File: config.mk
export PLATFORM = asap7
export DESIGN_NAME = step_control
export DESIGN_NICKNAME = d
export VERILOG_FILES = /design/src/rtl/step_control.sv
export SDC_FILE = /design/constraint.sdc
export NUM_CORES = 1
export LEC_CHECK = 0
export ABC_AREA = 1
export BUFFER_PORTS_ARGS = -buffer_cell BUFx2_ASAP7_75t_R
export CORE_ASPECT_RATIO = 0.5
export CORE_MARGIN = 1
export CORE_UTILIZATION = 35
export CORNER = BC
export CTS_BUF_LIST = BUFx2_ASAP7_75t_R
export CTS_CLUSTER_DIAMETER = 50
export DETAILED_ROUTE_END_ITERATION = 6
export SLEW_MARGIN = 30
export SYNTH_ARGS = -nofsm -noshare
export SYNTH_HDL_FRONTEND = slang
export SYNTH_SLANG_ARGS = --single-unit
File: constraint.sdc
# times in ps, capacitances in fF
create_clock -name i_oszClk -period 530 [get_ports i_oszClk]
set_input_delay 159 -clock i_oszClk [delete_from_list [all_inputs] [get_ports i_oszClk]]
set_output_delay 159 -clock i_oszClk [all_outputs]
set_load 1 [all_outputs]
File: src/rtl/step_control.sv
// Run/step/breakpoint controller that owns the datapath clock-enable.
// Define STEP_CONTROL_CYCLE_COUNTER_EN to build the 32-bit enabled-cycle counter.

module step_control #(
  parameter int unsigned DEBOUNCE_CYCLES = 50000,
  parameter int unsigned ADDR_WIDTH      = 16,
  parameter int unsigned CNT_WIDTH       = 16
) (
  input  logic                  i_oszClk,
  input  logic                  i_nReset,
  input  logic                  i_btnStep,
  input  logic                  i_swInstrNCycle,
  input  logic                  i_swStepNRun,
  input  logic                  i_swEnableBreakpoint,
  input  logic [ADDR_WIDTH-1:0] i_breakpointAddress,
  input  logic [ADDR_WIDTH-1:0] i_pc,
  input  logic                  i_instrStart,
  input  logic                  i_instrDone,
  output logic                  o_cpuEnable,
  output logic                  o_halted,
  output logic                  o_breakHit,
  output logic [31:0]           o_cycleCount
);

  localparam logic [2:0] ST_HALT       = 3'd0;
  localparam logic [2:0] ST_STEP_CYC   = 3'd1;
  localparam logic [2:0] ST_STEP_INSTR = 3'd2;
  localparam logic [2:0] ST_RUN        = 3'd3;
  localparam logic [2:0] ST_BREAK      = 3'd4;
  localparam logic [2:0] ST_RESUME     = 3'd5;

  localparam logic [CNT_WIDTH-1:0] DEB_MAX = CNT_WIDTH'(DEBOUNCE_CYCLES - 1);

  logic [3:0]           meta_q, meta_d, sync_q, sync_d;
  logic                 deb_q, deb_d;
  logic [CNT_WIDTH-1:0] cnt_q, cnt_d;
  logic [2:0]           state_q, state_d;
  logic                 btn_s, instr_s, step_mode, bp_en_s;
  logic                 step_pulse, bp_match;

  // The mode switch is carried inverted (run request) so the all-zero
  // reset value of the synchroniser means step mode, keeping HALT after reset.
  always_comb begin
    meta_d = {i_btnStep, i_swInstrNCycle, ~i_swStepNRun, i_swEnableBreakpoint};
    sync_d = meta_q;
  end

  assign btn_s     = sync_q[3];
  assign instr_s   = sync_q[2];
  assign step_mode = ~sync_q[1];
  assign bp_en_s   = sync_q[0];

  // The pulse fires in the same cycle the debounced level is about to rise.
  always_comb begin
    deb_d      = deb_q;
    cnt_d      = cnt_q;
    step_pulse = 1'b0;
    if (btn_s == deb_q) begin
      cnt_d = '0;
    end else if (cnt_q == DEB_MAX) begin
      deb_d      = ~deb_q;
      cnt_d      = '0;
      step_pulse = btn_s;
    end else begin
      cnt_d = cnt_q + CNT_WIDTH'(1);
    end
  end

  assign bp_match = bp_en_s & i_instrStart & (i_pc == i_breakpointAddress);

  always_comb begin
    state_d = state_q;
    case (state_q)
      ST_HALT: begin
        if (!step_mode)      state_d = ST_RUN;
        else if (step_pulse) state_d = instr_s ? ST_STEP_INSTR : ST_STEP_CYC;
      end
      ST_STEP_CYC:   state_d = ST_HALT;
      ST_STEP_INSTR: if (i_instrDone) state_d = ST_HALT;
      ST_RUN: begin
        if (bp_match)       state_d = ST_BREAK;
        else if (step_mode) state_d = ST_HALT;
      end
      ST_BREAK: begin
        if (step_pulse)     state_d = ST_RESUME;
        else if (step_mode) state_d = ST_HALT;
      end
      ST_RESUME: if (i_instrDone) state_d = step_mode ? ST_HALT : ST_RUN;
      default:   state_d = ST_HALT;
    endcase
  end

  // A breakpoint hit withholds the enable in the fetch cycle itself.
  always_comb begin
    o_cpuEnable = 1'b0;
    case (state_q)
      ST_RUN:                               o_cpuEnable = ~bp_match;
      ST_STEP_CYC, ST_STEP_INSTR, ST_RESUME: o_cpuEnable = 1'b1;
      default:                              o_cpuEnable = 1'b0;
    endcase
  end

  assign o_halted   = (state_q == ST_HALT) || (state_q == ST_BREAK);
  assign o_breakHit = (state_q == ST_BREAK);

  always_ff @(posedge i_oszClk or negedge i_nReset) begin
    if (!i_nReset) begin
      meta_q  <= '0;
      sync_q  <= '0;
      deb_q   <= 1'b0;
      cnt_q   <= '0;
      state_q <= ST_HALT;
    end else begin
      meta_q  <= meta_d;
      sync_q  <= sync_d;
      deb_q   <= deb_d;
      cnt_q   <= cnt_d;
      state_q <= state_d;
    end
  end

`ifdef STEP_CONTROL_CYCLE_COUNTER_EN
  logic [31:0] cycle_cnt_q, cycle_cnt_d;

  always_comb begin
    cycle_cnt_d = o_cpuEnable ? cycle_cnt_q + 32'd1 : cycle_cnt_q;
  end

  always_ff @(posedge i_oszClk or negedge i_nReset) begin
    if (!i_nReset) cycle_cnt_q <= '0;
    else           cycle_cnt_q <= cycle_cnt_d;
  end

  assign o_cycleCount = cycle_cnt_q;
`else
  assign o_cycleCount = '0;
`endif

endmodule

==> results of run 1 <==
==> per-stage QoR <==
| stage | cell area, um^2 | hold WS, ps | std cells | util |
|---|---|---|---|---|
| 2_1_floorplan | 30.7 | 30.8 | 275 | - |
| 3_3_place_gp | 32.8 | 31.2 | 331 | 0.418 |
| 3_5_place_dp | 32.8 | 31.6 | 331 | 0.418 |
| 4_1_cts | 33.0 | 30.3 | 334 | 0.421 |
| 5_1_grt | 33.0 | 31.2 | 334 | 0.421 |
| 6_report | 33.0 | 29.5 | 334 | 0.421 |
==> kinds of logic (layout without fill, tap and decap cells) <==
family,after synthesis,count (layout),synth area share
buffers and inverters,64,77,0.133
other,2,60,0.00310
AND/OR/NAND/NOR,81,81,0.297
AO/OA/AOI/OAI,25,25,0.0936
XOR/XNOR,17,17,0.0967
flip-flops,28,28,0.377
==> Yosys cell counts, drive strengths merged <==
| cell | n | area, um^2 |
|---|---|---|
| BUF | 32 | 2.33 |
| INV | 32 | 1.41 |
| NOR2 | 29 | 3.06 |
| DFFASRHQN | 28 | 10.6 |
| NAND2 | 23 | 2.25 |
| AND3 | 16 | 1.40 |
| AOI21 | 12 | 1.40 |
| XNOR2 | 9 | 1.44 |
| AO21 | 8 | 0.700 |
| XOR2 | 8 | 1.28 |
| AND2 | 5 | 0.437 |
| NAND3 | 3 | 0.612 |
| OA21 | 3 | 0.306 |
| NOR3 | 2 | 0.321 |
| OAI21 | 2 | 0.233 |
| OR4 | 2 | 0.204 |
| OR2 | 1 | 0.0875 |
| TIEHI | 1 | 0.0437 |
| TIELO | 1 | 0.0437 |
==> layer usage <==
metal,GRT usage,part of all wire,wire (um),vias to the layer above
M7,0,0,0,-
M6,0,0,0,0
M5,0.0207,0.054,25,0
M4,0.0270,0.16,75,25
M3,0.0926,0.43,201,107
M2,0.0946,0.35,160,906
M1,-,-,-,716
==> state kept, by name, indices dropped and copies added, names as in the netlist <==
| signal | cells |
|---|---|
| cnt_q | 16 |
| deb_q | 1 |
| meta_q | 4 |
| state_q | 3 |
| sync_q | 4 |
==> final timing paths <==
check                           from           to  slack (ps)  cells past startpoint
setup / recovery            i_pc[14]  o_cpuEnable          96                      8
hold / removal             meta_q[3]    sync_q[3]          30                      1
setup reg to reg            cnt_q[0]    cnt_q[12]         316                     10
hold reg to reg            meta_q[3]    sync_q[3]          30                      1
max in group asynchronous   i_nReset    cnt_q[15]         377                      1
min in group asynchronous   i_nReset    cnt_q[12]         129                      1
==> power breakdown <==
part,internal (mW),total (mW),leakage (nW),switching [mW]
Clock,0.00782,0.0302,0.130,0.0224
Sequential,0.0611,0.0686,3.01,0.00746
Combinational,0.0428,0.0861,12.0,0.0433
Total,0.112,0.185,15.2,0.0731
==> area by class of cell <==
| class | count | area share |
|---|---|---|
| clock buffers | 3 | 0.00663 |
| inverters | 32 | 0.0428 |
| multi-input cells | 123 | 0.416 |
| flip-flops and latches | 28 | 0.322 |
| well taps | 46 | 0.0406 |
| tie cells | 60 | 0.0795 |
| repair buffers | 42 | 0.0928 |
==> impl_metrics.yaml, run 1 <==
run_status:
  status: "finished, final reports clean"
cts:
  clock-root-buffer: "BUFx2"
  clock_latency_ps: 37
  h-tree-depth: 1
  cts.path.max_buffers: 2
  cts_resized: 0
  clkTransAtPathRegs_ps: 32
  postCtsSetupRepairBufs: 0
  cts_made_buffers: 3
  holdBufCountCts: 0
  cts_sinks: 28
  cts_tree: "done"
job:
  cap_violations: 0
hold_path:
  hp-class: "flop to flop"
route:
  first_iter_violations: 37
  antenna_left: 0
  finalWirelength_um: 463
  drc: 0
  wire_per_inst_um: 1.39
  via_per_inst: 5.25
  vias: 1754
  dr.pass1.iters: 2
synth:
  ys_seq_elements: 28
  syn_avg_cell_area_um2: 0.130
  syn_inst: 217
  seq_area_frac_synth: 0.377
  synth_area_um2: 28.2
  synth_cell_types: 23
  synth_warnings: 1
floorplan:
  row_count: 23
  dieArea_um2: 123
  die_h_um: 8.35
  die_w_um: 14.7
  ios: 75
  start_util: 0.359
  core_um2: 78.5
global_route:
  grt_pass1_vias: 1775
  grt_pass1_wl_um: 768
  grt_max_degree: 29
  grt-ovfl-total: 0
  grt_use_total: 0.0477
sta:
  rsz0062_at_grt: "false"
  clock_skew_ps: 3.14
  slew_headroom: 0.708
  finalWorstPathRequiredPeriod_ps: 434
  slew_violations: 0
  clock.fmax_mhz: 2300
  worstMarginPinSlew_ps: 93.5
  fin_tns_setup_ps: 0
  finalSetupViolCount: 0
  final_min_period_over_clock_period: 0.820
  finalWorstSetupSlack_ps: 95.6
  hold_viol: 0
critical_path:
  crit_buf_inv: 2
  cp_top_family: "simple AND/OR/NAND/NOR gates"
  cp_slowest_cell: "XNOR2x2"
  crit_path_start_kind: "primary input"
  worst_setup_path_end_kind: "output port"
  worst_path_most_repeated_cell: "BUFx2"
  worstPathArrival_ps: 275
  crit_chain: "BUFx2 -> XNOR2x2 -> AND3x1 -> NAND3x1 -> NOR2x1 -> AOI21x1 -> OR2x2 -> BUFx2"
  cpPeakStageDelay_ps: 24
  critical_path_peak_fanout: 2
  critical_path_class: "primary input to output port"
  required_ps: 371
placement:
  io_buffers: 42
  pre_cts_ws_ps: 95.5
  place_congestion: 0.504
  dp_hpwl_um: 396
pwr:
  peakVddDrop_mv: 1.78
  power-per-cell-area_nw_per_um2: 5600
  p_leak_nw: 15.2
  total_power_uw: 185
final_layout:
  areaGrowthSynthToFinish_pct: 17.1
  nets: 330
  nFillCells: 405
  final_cell_mix: "BUFx2 (45), TIELOx1 (32), INVx1 (31), DFFASRHQNx1 (28), TIEHIx1 (28)"
  multiInputGateArea_um2: 13.7
  seqCellArea_um2: 10.6
  drive_above_1_share: 0.299
  insertedDiodeCount: 0
  final_common_cell: "BUFx2"
Note: power is estimated with default switching activity, not from simulation.
==> inputs of run 2 (changes only) <==
- clock period: 530 -> 425 ps (I/O delays scaled with it)
==> run 2 against run 1 <==
Register-to-register slack worse by 100 ps. Die area unchanged. Clock-buffer cell count unchanged. Highest routed layer unchanged. Largest power group unchanged.
==> impl_metrics.yaml, run 2 (synthesis gave the netlist of run 1 again) <==
cts:
  clkTransAtPathRegs_ps: 31
  clock-root-buffer: "BUFx2"
  cts_sinks: 28
  cts_made_buffers: 3
  h-tree-depth: 1
  postCtsSetupRepairBufs: 0
  holdBufCountCts: 0
  cts_tree: "done"
  cts_resized: 0
  cts.path.max_buffers: 2
  clock_latency_ps: 37
sta:
  hold_slack_ps: 30.0
  clock_skew_ps: 3.31
  worstMarginPinSlew_ps: 93.6
  hold_viol: 0
  finalWorstPathRequiredPeriod_ps: 371
  fin_tns_setup_ps: 0
  final_min_period_over_clock_period: 0.874
  slew_headroom: 0.707
  slew_violations: 0
  clock.fmax_mhz: 2690
  finalSetupViolCount: 0
  rsz0062_at_grt: "false"
route:
  antenna_left: 0
  wl_m2_um: 166
  wire_per_inst_um: 1.37
  via_per_inst: 5.21
  wl_m3_um: 196
  first_iter_violations: 26
  dr.pass1.iters: 2
  vias: 1740
  wl_m4_um: 68
  drc: 0
  finalWirelength_um: 456
placement:
  place_congestion: 0.504
  io_buffers: 42
  dp_hpwl_um: 396
  dp_cells: 331
floorplan:
  start_util: 0.359
  core_um2: 78.5
  dieArea_um2: 123
  ios: 75
  die_w_um: 14.7
  die_h_um: 8.35
  row_count: 23
final_layout:
  largest_reg_flops: 16
  final_common_cell: "BUFx2"
  finalCoreUtilization: 0.421
  layout.cells.non_filler: 334
  drive_above_1_share: 0.299
  top_regs: "cnt_q: 16 flops, meta_q: 4 flops, sync_q: 4 flops"
  nets: 330
  final_cell_mix: "BUFx2 (45), TIELOx1 (32), INVx1 (31), DFFASRHQNx1 (28), TIEHIx1 (28)"
  top_register: "cnt_q"
  insertedDiodeCount: 0
  areaGrowthSynthToFinish_pct: 17.1
global_route:
  grt_pass1_vias: 1768
  grt-ovfl-total: 0
  grt_pass1_wl_um: 746
  grt_max_degree: 29
  grt_use_total: 0.0468
pwr:
  p_leak_nw: 15.2
  power-per-cell-area_nw_per_um2: 6980
  peakVddDrop_mv: 2.23
  total_power_uw: 230
critical_path:
  cp_top_family: "simple AND/OR/NAND/NOR gates"
  critical_path_peak_fanout: 2
  worst_setup_path_end_kind: "output port"
  critical_path_class: "primary input to output port"
  crit_chain: "BUFx2 -> XNOR2x2 -> AND3x1 -> NAND3x1 -> NOR2x1 -> AOI21x1 -> OR2x2 -> BUFx2"
  required_ps: 298
  cp_slowest_cell: "XNOR2x2"
  crit_path_start_kind: "primary input"
  cpPeakStageDelay_ps: 24
  worst_path_most_repeated_cell: "BUFx2"
  worstPathArrival_ps: 244
  crit_buf_inv: 2
run_status:
  status: "finished, final reports clean"
job:
  cap_violations: 0
hold_path:
  hp-class: "flop to flop"
==> run 2: cell counts in the layout (fill, tap and decap cells not counted) <==
No cell type changed its count.
==> run 2: layout make-up <==
| type | count | area, um^2 |
|---|---|---|
| Clock buffer | 3 | 0.219 |
| Fill cell | 397 | 45.5 |
| Inverter | 32 | 1.41 |
| Multi-Input combinational cell | 123 | 13.7 |
| Sequential cell | 28 | 10.6 |
| Tap cell | 46 | 1.34 |
| Tie cell | 60 | 2.62 |
| Timing Repair Buffer | 42 | 3.06 |
==> run 2: where the power goes <==
part	internal (mW)	switching [mW]	total, mW	leakage [nW]
logic	0.0533	0.0538	0.107	12.0
registers	0.0763	0.00926	0.0855	3.01
clock network	0.00975	0.0279	0.0377	0.130
==> run 2: path summary, 6_finish.rpt <==
kind	start	endpoint	slack (ps)	depth (start not counted)
min	meta_q[3]	sync_q[3]	30	1
min in group asynchronous	i_nReset	cnt_q[2]	98	1
max reg2reg	cnt_q[0]	cnt_q[12]	212	10
max in group asynchronous	i_nReset	state_q[0]	304	1
min reg2reg	meta_q[3]	sync_q[3]	30	1
max	i_pc[14]	o_cpuEnable	54	8
==> run 2: worst register-to-register path, stage delays in order (launching register included) <==
cell,delay (ps)
DFFASRHQNx1,57
NOR2x2,14
NAND2x2,17
NOR2x2,13
NAND2x2,17
NOR2x2,15
NAND2x2,17
NOR2x2,19
NAND3x2,18
NAND2x2,10
NOR2x2,7
==> run 2: layer usage <==
layer,vias up,part of all wire,global-route usage
M3,99,0.43,0.0915
M2,902,0.36,0.0919
M1,716,-,-
M6,0,0,0
M5,0,0.055,0.0196
M4,23,0.15,0.0270
M7,-,0,0
==> run 2: metrics by stage <==
step	setup WS, ps	area [um^2]
after CTS	53.3	33.0
after global routing	49.7	33.0
after detailed placement	53.6	32.8
after floorplan	81.9	30.7
final	53.6	33.0
after global placement	54.8	32.8
==> inputs of run 3 (changes only) <==
--- a/config.mk
+++ b/config.mk
@@ -11,3 +11,3 @@
 export CORE_MARGIN = 1
-export CORE_UTILIZATION = 35
+export CORE_UTILIZATION = 46
 export CORNER = BC
@@ -16,2 +16,3 @@
 export DETAILED_ROUTE_END_ITERATION = 6
+export PLACE_DENSITY = 0.74
 export SLEW_MARGIN = 30
--- a/constraint.sdc
+++ b/constraint.sdc
@@ -4,2 +4,2 @@
 set_output_delay 127.5 -clock i_oszClk [all_outputs]
-set_load 1 [all_outputs]
+set_load 0.5 [all_outputs]
==> run 3 against run 2 <==
Fmax about the same. Sequential share of layout area grew 0.10 points. Cell count is 1.5% lower. Flip-flop and latch count unchanged. Clock-buffer cell count unchanged. Worst setup slack better by 0.065 ps. Design area shrank 0.31%. Sequential power barely moved. Critical path type unchanged. Critical endpoint unchanged. Largest power group unchanged.
==> impl_metrics.yaml, run 3 (synthesis gave the netlist of run 1 again) <==
sta:
  clock.fmax_mhz: 2690
  slew_violations: 0
  rsz0062_at_grt: "false"
  hold_slack_ps: 28.6
  final_min_period_over_clock_period: 0.874
  slew_headroom: 0.718
  worstMarginPinSlew_ps: 90.1
  finalWorstPathRequiredPeriod_ps: 371
  clock_skew_ps: 3.58
  finalSetupViolCount: 0
  fin_tns_setup_ps: 0
  hold_viol: 0
global_route:
  grtUsagem2: 0.115
  grt_use_total: 0.0568
  grt_pass1_vias: 1852
  use_m3: 0.114
  grt_pass1_wl_um: 746
  grt-ovfl-total: 0
  busiest_layer: "M2"
  m4_usage: 0.0305
  grt_max_degree: 29
critical_path:
  critical_path_peak_fanout: 2
  rrSetupSlack_ps: 210
  worstPathArrival_ps: 244
  crit_path_start_kind: "primary input"
  required_ps: 298
  critical_path_class: "primary input to output port"
  worst_setup_path_end_kind: "output port"
  r2r_cells: 10
  worstReg2RegStart: "cnt_q[0]"
  r2r-end: "cnt_q[12]"
cts:
  cts_sinks: 28
  clock_latency_ps: 38
  h-tree-depth: 1
  clock-root-buffer: "BUFx2"
  cts_resized: 0
  cts_tree: "done"
  holdBufCountCts: 0
  postCtsSetupRepairBufs: 0
  clkTransAtPathRegs_ps: 35
  cts.path.max_buffers: 2
  cts_made_buffers: 3
floorplan:
  core_um2: 59.5
  row_count: 20
  start_util: 0.474
  ios: 75
  die_w_um: 13.1
  dieArea_um2: 98.5
  die_h_um: 7.54
final_layout:
  final_cell_mix: "BUFx2 (45), TIELOx1 (32), INVx1 (31), DFFASRHQNx1 (28), TIEHIx1 (28)"
  finalCoreUtilization: 0.553
  design_area_um2: 32.9
  largest_reg_flops: 16
  top_register: "cnt_q"
  insertedDiodeCount: 0
  nets: 330
  top_regs: "cnt_q: 16 flops, meta_q: 4 flops, sync_q: 4 flops"
  final_common_cell: "BUFx2"
  areaGrowthSynthToFinish_pct: 16.8
  drive_above_1_share: 0.301
pwr:
  comb_power_share: 0.454
  total_power_uw: 232
  peakVddDrop_mv: 4.22
  p_sw_frac: 0.393
  p_sw_uw: 91.2
  p_leak_nw: 15.2
  p_int_uw: 141
  seqPwrFrac: 0.368
  power-per-cell-area_nw_per_um2: 7050
  p_clk_frac: 0.178
route:
  first_iter_violations: 21
  vias: 1749
  finalWirelength_um: 438
  antenna_left: 0
  dr.pass1.iters: 2
  drc: 0
  via_per_inst: 5.32
  wire_per_inst_um: 1.33
hold_path:
  holdPathEnd: "sync_q[3]"
  min_path_cells: 1
  hp-class: "flop to flop"
  min_from: "meta_q[3]"
run_status:
  status: "finished, final reports clean"
placement:
  place_congestion: 0.518
  place_area_um2: 32.6
  io_buffers: 42
  dp_hpwl_um: 376
job:
  cap_violations: 0
run 3: worst max-delay path by stage:
stage	from	end	slack, ps	depth (start not counted)
global placement	i_breakpointAddress[10]	o_cpuEnable	56	8
CTS	i_breakpointAddress[10]	o_cpuEnable	54	8
detailed placement	i_breakpointAddress[14]	o_cpuEnable	55	8
finish	i_breakpointAddress[10]	o_cpuEnable	54	8
global route	i_breakpointAddress[10]	o_cpuEnable	50	8
floorplan	i_breakpointAddress[14]	o_cpuEnable	83	6
run 3: layout make-up:
cell class / instances / area, um^2
Timing Repair Buffer: 42 / 3.06
Fill cell: 315 / 26.6
Inverter: 32 / 1.41
Clock buffer: 3 / 0.219
Clock inverter: 1 / 0.0729
Multi-Input combinational cell: 123 / 13.7
Tie cell: 60 / 2.62
Tap cell: 40 / 1.17
Sequential cell: 28 / 10.6
run 3: stage by stage:
| step | setup slack (ps) | std cells |
|---|---|---|
| 2_1_floorplan | 82.7 | 275 |
| 3_3_place_gp | 56.4 | 325 |
| 3_5_place_dp | 54.8 | 325 |
| 4_1_cts | 54.1 | 329 |
| 5_1_grt | 49.7 | 329 |
| 6_report | 53.7 | 329 |
run 3: layer usage:
metal	vias to the layer above	wire length, um	share of wire
M4	22	73	0.17
M7	-	0	0
M2	901	147	0.34
M1	717	-	-
M5	0	22	0.050
M6	0	0	0
M3	109	194	0.44
run 3: power by group through the flow:
stage / Sequential, mW / Clock, mW / Combinational, mW
finish: 0.0853 / 0.0414 / 0.105
global route: 0.0862 / 0.0447 / 0.111
CTS: 0.0855 / 0.0426 / 0.106
detailed placement: 0.0876 / 0 / 0.105
global placement: 0.0875 / 0 / 0.104
floorplan: 0.0867 / 0 / 0.0880
run 3: worst max-delay path, stage by stage:
cell and delay, ps:
BUFx2 12, XOR2x2 24, NOR2x1 10, NAND3x1 19, NOR2x1 11, AOI21x1 12
OR2x2 16, BUFx2 12
